<file path="src/rtl/vram_addr_arbiter_pkg.sv">
// VRAM address arbiter shared definitions: FSM state encoding, mux select
// polarity and the grant decision type.
// Latency: n/a (types and constants only). Backpressure: n/a.
package vram_addr_arbiter_pkg;

  // State encoding is fixed; other blocks decode these values directly.
  typedef enum logic [2:0] {
    IDLE      = 3'd0,
    SCAN_ADDR = 3'd1,
    SCAN_DATA = 3'd2,
    CPU_ADDR  = 3'd3,
    CPU_DATA  = 3'd4
  } arb_state_t;

  // nSELA polarity on the quad 2-input mux bank: A = scanner, B = CPU.
  localparam logic MUX_SEL_SCAN = 1'b0;
  localparam logic MUX_SEL_CPU  = 1'b1;

  typedef enum logic [1:0] {
    GNT_NONE = 2'd0,
    GNT_SCAN = 2'd1,
    GNT_CPU  = 2'd2
  } grant_t;

  // A new grant may only be taken from IDLE or at the end of a data phase.
  function automatic logic is_arb_point(input arb_state_t s);
    return (s == IDLE) || (s == SCAN_DATA) || (s == CPU_DATA);
  endfunction

endpackage

</file>
<file path="src/rtl/vram_grant_select.sv">
// Next-grant decision: fixed scanner priority, optional CPU starvation guard.
// Latency: combinational grant; run counter updates on the clock edge.
// Backpressure: none; requests are levels held by the requesters.
//
// Ports: clk/rst_n (run counter only), arb_en (FSM is at a grant point),
//        scan_req/cpu_req (request levels), grant (decision for this edge).
// Build option: CPU_STARVE_GUARD_EN enables the scanner run limit.
module vram_grant_select
  import vram_addr_arbiter_pkg::*;
#(
  parameter int unsigned MAX_SCAN_RUN = 3
) (
  input  logic   clk,
  input  logic   rst_n,
  input  logic   arb_en,
  input  logic   scan_req,
  input  logic   cpu_req,
  output grant_t grant
);

  logic force_cpu;

`ifdef CPU_STARVE_GUARD_EN
  localparam int RUN_W = (MAX_SCAN_RUN < 1) ? 1 : $clog2(MAX_SCAN_RUN + 1);

  // Consecutive scanner grants taken while the CPU was waiting.
  logic [RUN_W-1:0] run_cnt;

  assign force_cpu = cpu_req && (run_cnt >= RUN_W'(MAX_SCAN_RUN));

  always_ff @(posedge clk or negedge rst_n) begin
    if (!rst_n) begin
      run_cnt <= '0;
    end else if (!cpu_req) begin
      run_cnt <= '0;
    end else if (arb_en) begin
      if (grant == GNT_CPU) begin
        run_cnt <= '0;
      end else if (grant == GNT_SCAN && run_cnt < RUN_W'(MAX_SCAN_RUN)) begin
        run_cnt <= run_cnt + RUN_W'(1);
      end
    end
  end
`else
  // Pure fixed priority: the counter and its clock are not needed.
  logic unused_guard;
  assign force_cpu    = 1'b0;
  assign unused_guard = ^{clk, rst_n, arb_en, MAX_SCAN_RUN[0]};
`endif

  always_comb begin
    grant = GNT_NONE;
    if (scan_req && !force_cpu) begin
      grant = GNT_SCAN;
    end else if (cpu_req) begin
      grant = GNT_CPU;
    end
  end

endmodule

</file>
<file path="src/rtl/vram_addr_arbiter.sv">
// Time-slot arbiter sharing the VRAM address bus between scanner and CPU.
// Latency: request sampled at edge N -> ACK during cycle N+2; 2 cycles/access.
// Backpressure: requesters hold REQ until ACK; CPU sees nWAIT low while queued.
//
// Ports: CLK, nRESET (async, active low); SCAN_REQ, CPU_REQ, CPU_WE in;
//        SCAN_ACK, CPU_ACK, nWAIT, and mux/RAM controls nSELA, nG, nWE out.
// Build option: CPU_STARVE_GUARD_EN (see vram_grant_select).
module vram_addr_arbiter
  import vram_addr_arbiter_pkg::*;
#(
  parameter int unsigned MAX_SCAN_RUN = 3
) (
  input  logic CLK,
  input  logic nRESET,
  input  logic SCAN_REQ,
  input  logic CPU_REQ,
  input  logic CPU_WE,
  output logic SCAN_ACK,
  output logic CPU_ACK,
  output logic nWAIT,
  output logic nSELA,
  output logic nG,
  output logic nWE
);

  arb_state_t state_q;
  arb_state_t state_d;
  grant_t     grant;
  logic       arb_en;
  logic       we_q;

  assign arb_en = is_arb_point(state_q);

  vram_grant_select #(
    .MAX_SCAN_RUN (MAX_SCAN_RUN)
  ) u_grant_select (
    .clk      (CLK),
    .rst_n    (nRESET),
    .arb_en   (arb_en),
    .scan_req (SCAN_REQ),
    .cpu_req  (CPU_REQ),
    .grant    (grant)
  );

  // Address phase always runs into its data phase; otherwise take the grant.
  always_comb begin
    state_d = IDLE;
    case (state_q)
      SCAN_ADDR: state_d = SCAN_DATA;
      CPU_ADDR:  state_d = CPU_DATA;
      default: begin
        case (grant)
          GNT_SCAN: state_d = SCAN_ADDR;
          GNT_CPU:  state_d = CPU_ADDR;
          default:  state_d = IDLE;
        endcase
      end
    endcase
  end

  // All outputs are registered from the next state so they change cleanly
  // on the edge that enters each phase.
  always_ff @(posedge CLK or negedge nRESET) begin
    if (!nRESET) begin
      state_q  <= IDLE;
      we_q     <= 1'b0;
      nSELA    <= MUX_SEL_SCAN;
      nG       <= 1'b1;
      nWE      <= 1'b1;
      SCAN_ACK <= 1'b0;
      CPU_ACK  <= 1'b0;
      nWAIT    <= 1'b1;
    end else begin
      state_q  <= state_d;
      nG       <= (state_d == IDLE);
      SCAN_ACK <= (state_d == SCAN_DATA);
      CPU_ACK  <= (state_d == CPU_DATA);

      // Select only moves when an address phase starts, so it is stable
      // across the whole data phase and through the write strobe.
      if (state_d == SCAN_ADDR) begin
        nSELA <= MUX_SEL_SCAN;
      end else if (state_d == CPU_ADDR) begin
        nSELA <= MUX_SEL_CPU;
      end

      if (state_d == CPU_ADDR) begin
        we_q <= CPU_WE;
      end

      // we_q was captured one edge earlier, on entry to CPU_ADDR.
      nWE <= !((state_d == CPU_DATA) && we_q);

      // Released on the ACK cycle; unchanged while the CPU's own address
      // phase runs (high if granted at once, low if it had been queued).
      if (state_d == CPU_DATA) begin
        nWAIT <= 1'b1;
      end else if (state_d != CPU_ADDR) begin
        nWAIT <= !CPU_REQ;
      end
    end
  end

endmodule

</file>
<file path="config.mk">
export PLATFORM = ihp-sg13g2
export DESIGN_NAME = vram_addr_arbiter
export DESIGN_NICKNAME = d
export VERILOG_FILES = /design/src/rtl/vram_addr_arbiter_pkg.sv /design/src/rtl/vram_grant_select.sv /design/src/rtl/vram_addr_arbiter.sv
export SDC_FILE = /design/constraint.sdc
export NUM_CORES = 1
export LEC_CHECK = 0
export ABC_AREA = 1
export ABC_CLOCK_PERIOD_IN_PS = 800
export BUFFER_PORTS_ARGS = -buffer_cell sg13g2_buf_2
export CORE_AREA = 17 17 80 83
export CTS_CLUSTER_SIZE = 6
export DETAILED_ROUTE_END_ITERATION = 10
export DIE_AREA = 0 0 97 100
export GPL_ROUTABILITY_DRIVEN = 0
export PLACE_DENSITY = 0.44
export RECOVER_POWER = 50
export SYNTH_ARGS = -nofsm -noshare
export SYNTH_HDL_FRONTEND = slang
export SYNTH_HIERARCHICAL = 1
export SYNTH_SLANG_ARGS = --single-unit
</file>
<file path="constraint.sdc">
create_clock -name CLK -period 0.8 [get_ports CLK]
set_input_delay 0.04 -clock CLK [delete_from_list [all_inputs] [get_ports CLK]]
set_output_delay 0.04 -clock CLK [all_outputs]
set_load 0.1 [all_outputs]
</file>
==> out/metrics.cfg, run 1 <==
[logic_synthesis]
syn_area_um2 = 670
synth_area_per_cell_um2 = 18.1
synthCells = 37
yosysWarnings = 4
syn_nets = 42

[power]
finalPower_mw = 1.16
max-vdd-ir-drop_uv = 4570
p_per_area_nw_per_um2 = 1470
p_leak_nw = 188

[sta]
finalSetupViolations = 0
fin_worst_skew_ns = 0.00561
finalHoldViolCount = 0
period_needed_ns = 0.635
hold_ws_ns = 0.0600
clock.fmax_mhz = 1570
fin_crit_sh_pct = 79.4
slew_violations = 0
rsz0062_at_grt = false
relSlewSlack_pct = 91.3
worst-slew-pin-transition_ns = 0.219
drv_fanout = 0
tns_ns = 0

[place]
io_buffers = 10
place_area_um2 = 762

[setup_path]
critPathKind = reg -> out
critPathSlowestCell = buf_2
worstPathMaxFanout = 2
crit_required_ns = 0.76
max_stage_delay_ns = 0.23
path_buf_inv = 1
crit_family = buffers and inverters
worstSetupEndpointType = output port
critical_path_arrival_ns = 0.60
crit_path_start_kind = register
crit_chain = buf_2

[detailed_routing]
first_pass_iters = 2
metal4_length_um = 0
routedWlPerCell_um = 19.5
wl_um = 992
num_vias = 234
via_per_inst = 4.59
ant_nets = 0
routed-wl-metal3_um = 493
drcViolationCount = 0
drtIter0Drc = 20
wirelength_metal2_um = 499

[grt]
grt_pass1_wl_um = 1560
grt_max_degree = 8
grt_use_total_pct = 1.77
first_global_vias = 253
antenna_found_initial = 0
gr-total-overflow = 0

[floorplanning]
io_pins = 11
fp.dieArea_um2 = 9700
core-area_um2 = 3770
die_y_um = 100
die_w_um = 97
tapCellCount = 0
initial_utilization_pct = 17.7
rows = 16

[hold_path]
holdCritPathClass = in -> reg

[final_layout]
drive_above_1_share_pct = 35.3
num_antenna_cells = 0
ff_latch_area_um2 = 441
final_nets = 57
area_delta_synth_final_pct = 18.2
multi_input_area_um2 = 165
utilization_pct = 21.0
final_area_um2 = 791
num-fill-cells = 277

[clocking]
cts_tree = done
cts_buffers = 3
hold_buffers = 0
clk_path_buf_depth = 2
cts_setup_buffers = 0
ctsResizeCount = 0
insertion_delay_ns = 0.16
clock-root-buffer = buf_2
clock_sinks = 9
htree_levels = 1
clk_pin_slew_ns = 0.06

[flow_run]
drv_cap = 0

[outcome]
outcome = finished clean

## placed cells by master (no fill, tap or decap), drive strengths merged
| master | instances |
|---|---|
| nand3 | 3 |
| nor2b | 1 |
| nand2 | 7 |
| o21ai | 2 |
| inv | 10 |
| nand2b | 1 |
| nor2 | 3 |
| buf | 14 |
| dfrbpq | 9 |
| xor2 | 1 |
## state kept, by name, summed over array words and instances, names as in the netlist
name and count:
nG 1, CPU_ACK 1, nWE 1, nSELA 1
SCAN_ACK 1, state_q 2, nWAIT 1, we_q 1
## layer usage
metal / GRT usage, % / share of wire [%]
Metal5: 0 / 0
Metal4: 0 / 0
Metal3: 3.11 / 50
Metal2: 4.10 / 50
## power by group
part,total (mW),switching [mW],internal [mW]
Sequential,0.723,0.0218,0.701
Clock,0.173,0.0942,0.0782
Combinational,0.265,0.206,0.0593
## metrics by stage
step           instances  setup WS (ns)
6_report              51          0.165
2_1_floorplan         37         0.0827
3_5_place_dp          47          0.174
3_3_place_gp          47          0.177
5_1_grt               51          0.108
4_1_cts               51          0.163
## final timing paths
path                                           start            endpoint  slack, ns  cells after the start
worst min register to register  state_q[1]$_DFF_PN0_  SCAN_ACK$_DFF_PN0_       0.28                      1
worst max-delay path               CPU_ACK$_DFF_PN0_             CPU_ACK       0.16                      1
worst min-delay path                          CPU_WE    we_q$_DFFE_PN0P_       0.06                      3
min in group asynchronous                     nRESET   nSELA$_DFFE_PN0P_       0.19                      1
max in group asynchronous                     nRESET  SCAN_ACK$_DFF_PN0_       0.45                      2
worst max register to register     CPU_ACK$_DFF_PN0_   nWAIT$_DFFE_PN1P_       0.17                      5
## area by class of cell
| class | instances | share of cell area (%) |
|---|---|---|
| Timing Repair Buffer | 11 | 12.2 |
| Clock buffer | 3 | 3.44 |
| Multi-Input combinational cell | 18 | 20.9 |
| Clock inverter | 1 | 0.688 |
| Sequential cell | 9 | 55.7 |
| Inverter | 9 | 7.11 |
No activity file was read; power rests on OpenSTA's default activity.
==> run 2, diff against run 1 <==
--- a/config.mk
+++ b/config.mk
@@ -5,7 +5,7 @@
 export SDC_FILE = /design/constraint.sdc
 export NUM_CORES = 1
 export LEC_CHECK = 0
-export ABC_AREA = 1
+export ABC_AREA = 0
 export ABC_CLOCK_PERIOD_IN_PS = 800
 export BUFFER_PORTS_ARGS = -buffer_cell sg13g2_buf_2
 export CORE_AREA = 17 17 80 83
==> run 2 against run 1 <==
Sequential power increased by 2%. Largest cell class unchanged. Register-to-register slack got worse by 0.06 ns. Total power increased by 6.5%. Cell count decreased by 5.9%.
==> out/metrics.cfg, run 2 <==
[power]
power.switching_mw = 0.353  ; +9.9%
p_per_area_nw_per_um2 = 1510  ; +2.8%
power_frac_comb_pct = 26.2  ; +3.4 points
p_int_mw = 0.883  ; +5.3%
pwr-share-seq_pct = 59.9  ; -2.4 points
power.share.clock_pct = 13.9  ; -1.0 points
p_sw_share_pct = 28.6  ; +0.86 points
max-vdd-ir-drop_uv = 9060  ; +98%
p_leak_nw = 185  ; -1.4%
finalPower_mw = 1.24  ; +6.5%

[setup_path]
critPathSlowestCell = dfrbpq_1
worst-r2r-setup-slack_ns = 0.11  ; -0.06 ns
worstSetupEndpointType = register
crit_path_start_kind = register
crit_required_ns = 0.84  ; +0.08 ns
max_stage_delay_ns = 0.21  ; -0.02 ns
critical_path_arrival_ns = 0.73  ; +0.13 ns
worstPathMaxFanout = 3  ; +1
crit_family = simple AND/OR/NAND/NOR gates
crit_chain = nand2b_2, nand3b_1, mux2_1
critPathKind = reg -> reg
path_buf_inv = 0  ; -1

[clocking]
insertion_delay_ns = 0.15  ; about the same
clk_pin_slew_ns = 0.05  ; about the same
clock_sinks = 9  ; unchanged
cts_buffers = 3  ; unchanged
clk_path_buf_depth = 2  ; unchanged
cts_setup_buffers = 0  ; unchanged
hold_buffers = 0  ; unchanged
cts_tree = done
clock-root-buffer = buf_2
htree_levels = 1  ; unchanged
ctsResizeCount = 0  ; unchanged

[final_layout]
top_register = state_q
final_nets = 54  ; -5.3%
num_antenna_cells = 0  ; unchanged
multi_input_area_um2 = 220  ; +33%
drive_above_1_share_pct = 33.3  ; -2.0 points
num-fill-cells = 277  ; unchanged
largest_register_ffs = 2  ; unchanged
area_delta_synth_final_pct = 18.9
utilization_pct = 21.7  ; +0.77 points
ff_latch_area_um2 = 443  ; +0.41%
mostFrequentLayoutCell = buf_2
final_cell_mix = buf_2, dfrbpq_1, inv_1, mux2_1, buf_1

[floorplanning]
rows = 16  ; unchanged
io_pins = 11  ; unchanged
die_w_um = 97  ; unchanged
initial_utilization_pct = 18.3  ; +0.53 points
tapCellCount = 0  ; unchanged
die_y_um = 100  ; unchanged
core-area_um2 = 3770  ; unchanged
fp.dieArea_um2 = 9700  ; unchanged

[sta]
finalHoldViolCount = 0  ; unchanged
rsz0062_at_grt = false
tns_ns = 0  ; unchanged
slew_violations = 0  ; unchanged
clock.fmax_mhz = 1440  ; -8.2%
hold_ws_ns = 0.0722  ; +0.0122 ns
relSlewSlack_pct = 91.4  ; +0.13 points
fin_crit_sh_pct = 86.5  ; +7.1 points
fin_worst_skew_ns = 0.00133  ; -0.00428 ns
worst-slew-pin-transition_ns = 0.216  ; -0.00321 ns
finalSetupViolations = 0  ; unchanged
drv_fanout = 0  ; unchanged
period_needed_ns = 0.692  ; +0.0570 ns

[detailed_routing]
wl_um = 1070  ; +7.9%
ant_nets = 0  ; unchanged
first_pass_iters = 2  ; unchanged
drcViolationCount = 0  ; unchanged
wirelength_metal2_um = 566  ; +13%
drtIter0Drc = 12  ; -40%
via_per_inst = 5.21  ; +14%
metal4_length_um = 0  ; unchanged
num_vias = 250  ; +6.8%
routedWlPerCell_um = 22.3  ; +15%
routed-wl-metal3_um = 504  ; +2.2%

[logic_synthesis]
yosysWarnings = 4  ; unchanged
syn_nets = 38  ; -9.5%
synthCells = 33  ; -11%
syn_area_um2 = 689  ; +3.0%
synth_area_per_cell_um2 = 20.9  ; +15%

[grt]
grt_pass1_wl_um = 1730  ; +11%
antenna_found_initial = 0  ; unchanged
gr-total-overflow = 0  ; unchanged
grt_max_degree = 7  ; -1
grt_use_total_pct = 1.83  ; +0.056 points
first_global_vias = 293  ; +16%

[outcome]
outcome = finished clean

[place]
dp.final_hpwl_um = 841
io_buffers = 10  ; unchanged

[hold_path]
holdCritPathClass = in -> reg

[flow_run]
drv_cap = 0  ; unchanged

==> run 2: cell type report <==
| cell class | instances | share of cell area [%] |
|---|---|---|
| clock buffer | 3 | 3.32 |
| clock inverter | 1 | 0.664 |
| inverter | 4 | 2.65 |
| multi-input combinational | 19 | 26.8 |
| sequential | 9 | 54.0 |
| timing repair buffer | 12 | 12.6 |
==> run 2: worst paths after layout <==
check	endpoint	depth (start not counted)	startpoint
setup / recovery	we_q$_DFFE_PN0P_	3	CPU_ACK$_DFF_PN0_
hold / removal	we_q$_DFFE_PN0P_	2	CPU_WE
setup reg to reg	we_q$_DFFE_PN0P_	3	CPU_ACK$_DFF_PN0_
hold reg to reg	nWE$_DFF_PN1_	1	we_q$_DFFE_PN0P_
max in group asynchronous	CPU_ACK$_DFF_PN0_	2	nRESET
min in group asynchronous	nSELA$_DFFE_PN0P_	1	nRESET
==> run 2: metal layers <==
metal	up-vias	share of wire, %	track usage (%)
Metal5	-	0	0
Metal4	0	0	0
Metal3	0	47	2.73
Metal2	110	53	4.90
Metal1	140	-	-
==> run 2: power by group through the flow <==
| stage | Clock, mW | Sequential, mW | Combinational, mW |
|---|---|---|---|
| 3_3_place_gp | 0 | 0.753 | 0.331 |
| 3_5_place_dp | 0 | 0.752 | 0.329 |
| 6_report | 0.172 | 0.741 | 0.324 |
| 4_1_cts | 0.183 | 0.743 | 0.331 |
| 5_1_grt | 0.201 | 0.745 | 0.347 |
| 2_1_floorplan | 0 | 0.845 | 0.161 |
==> run 2: per-stage QoR <==
stage | instances | setup slack [ns] | cell area (um^2)
global placement | 44 | 0.113 | 791
floorplan | 33 | -0.0560 | 693
CTS | 48 | 0.111 | 824
detailed placement | 44 | 0.109 | 791
finish | 48 | 0.108 | 820
global route | 48 | 0.0531 | 820
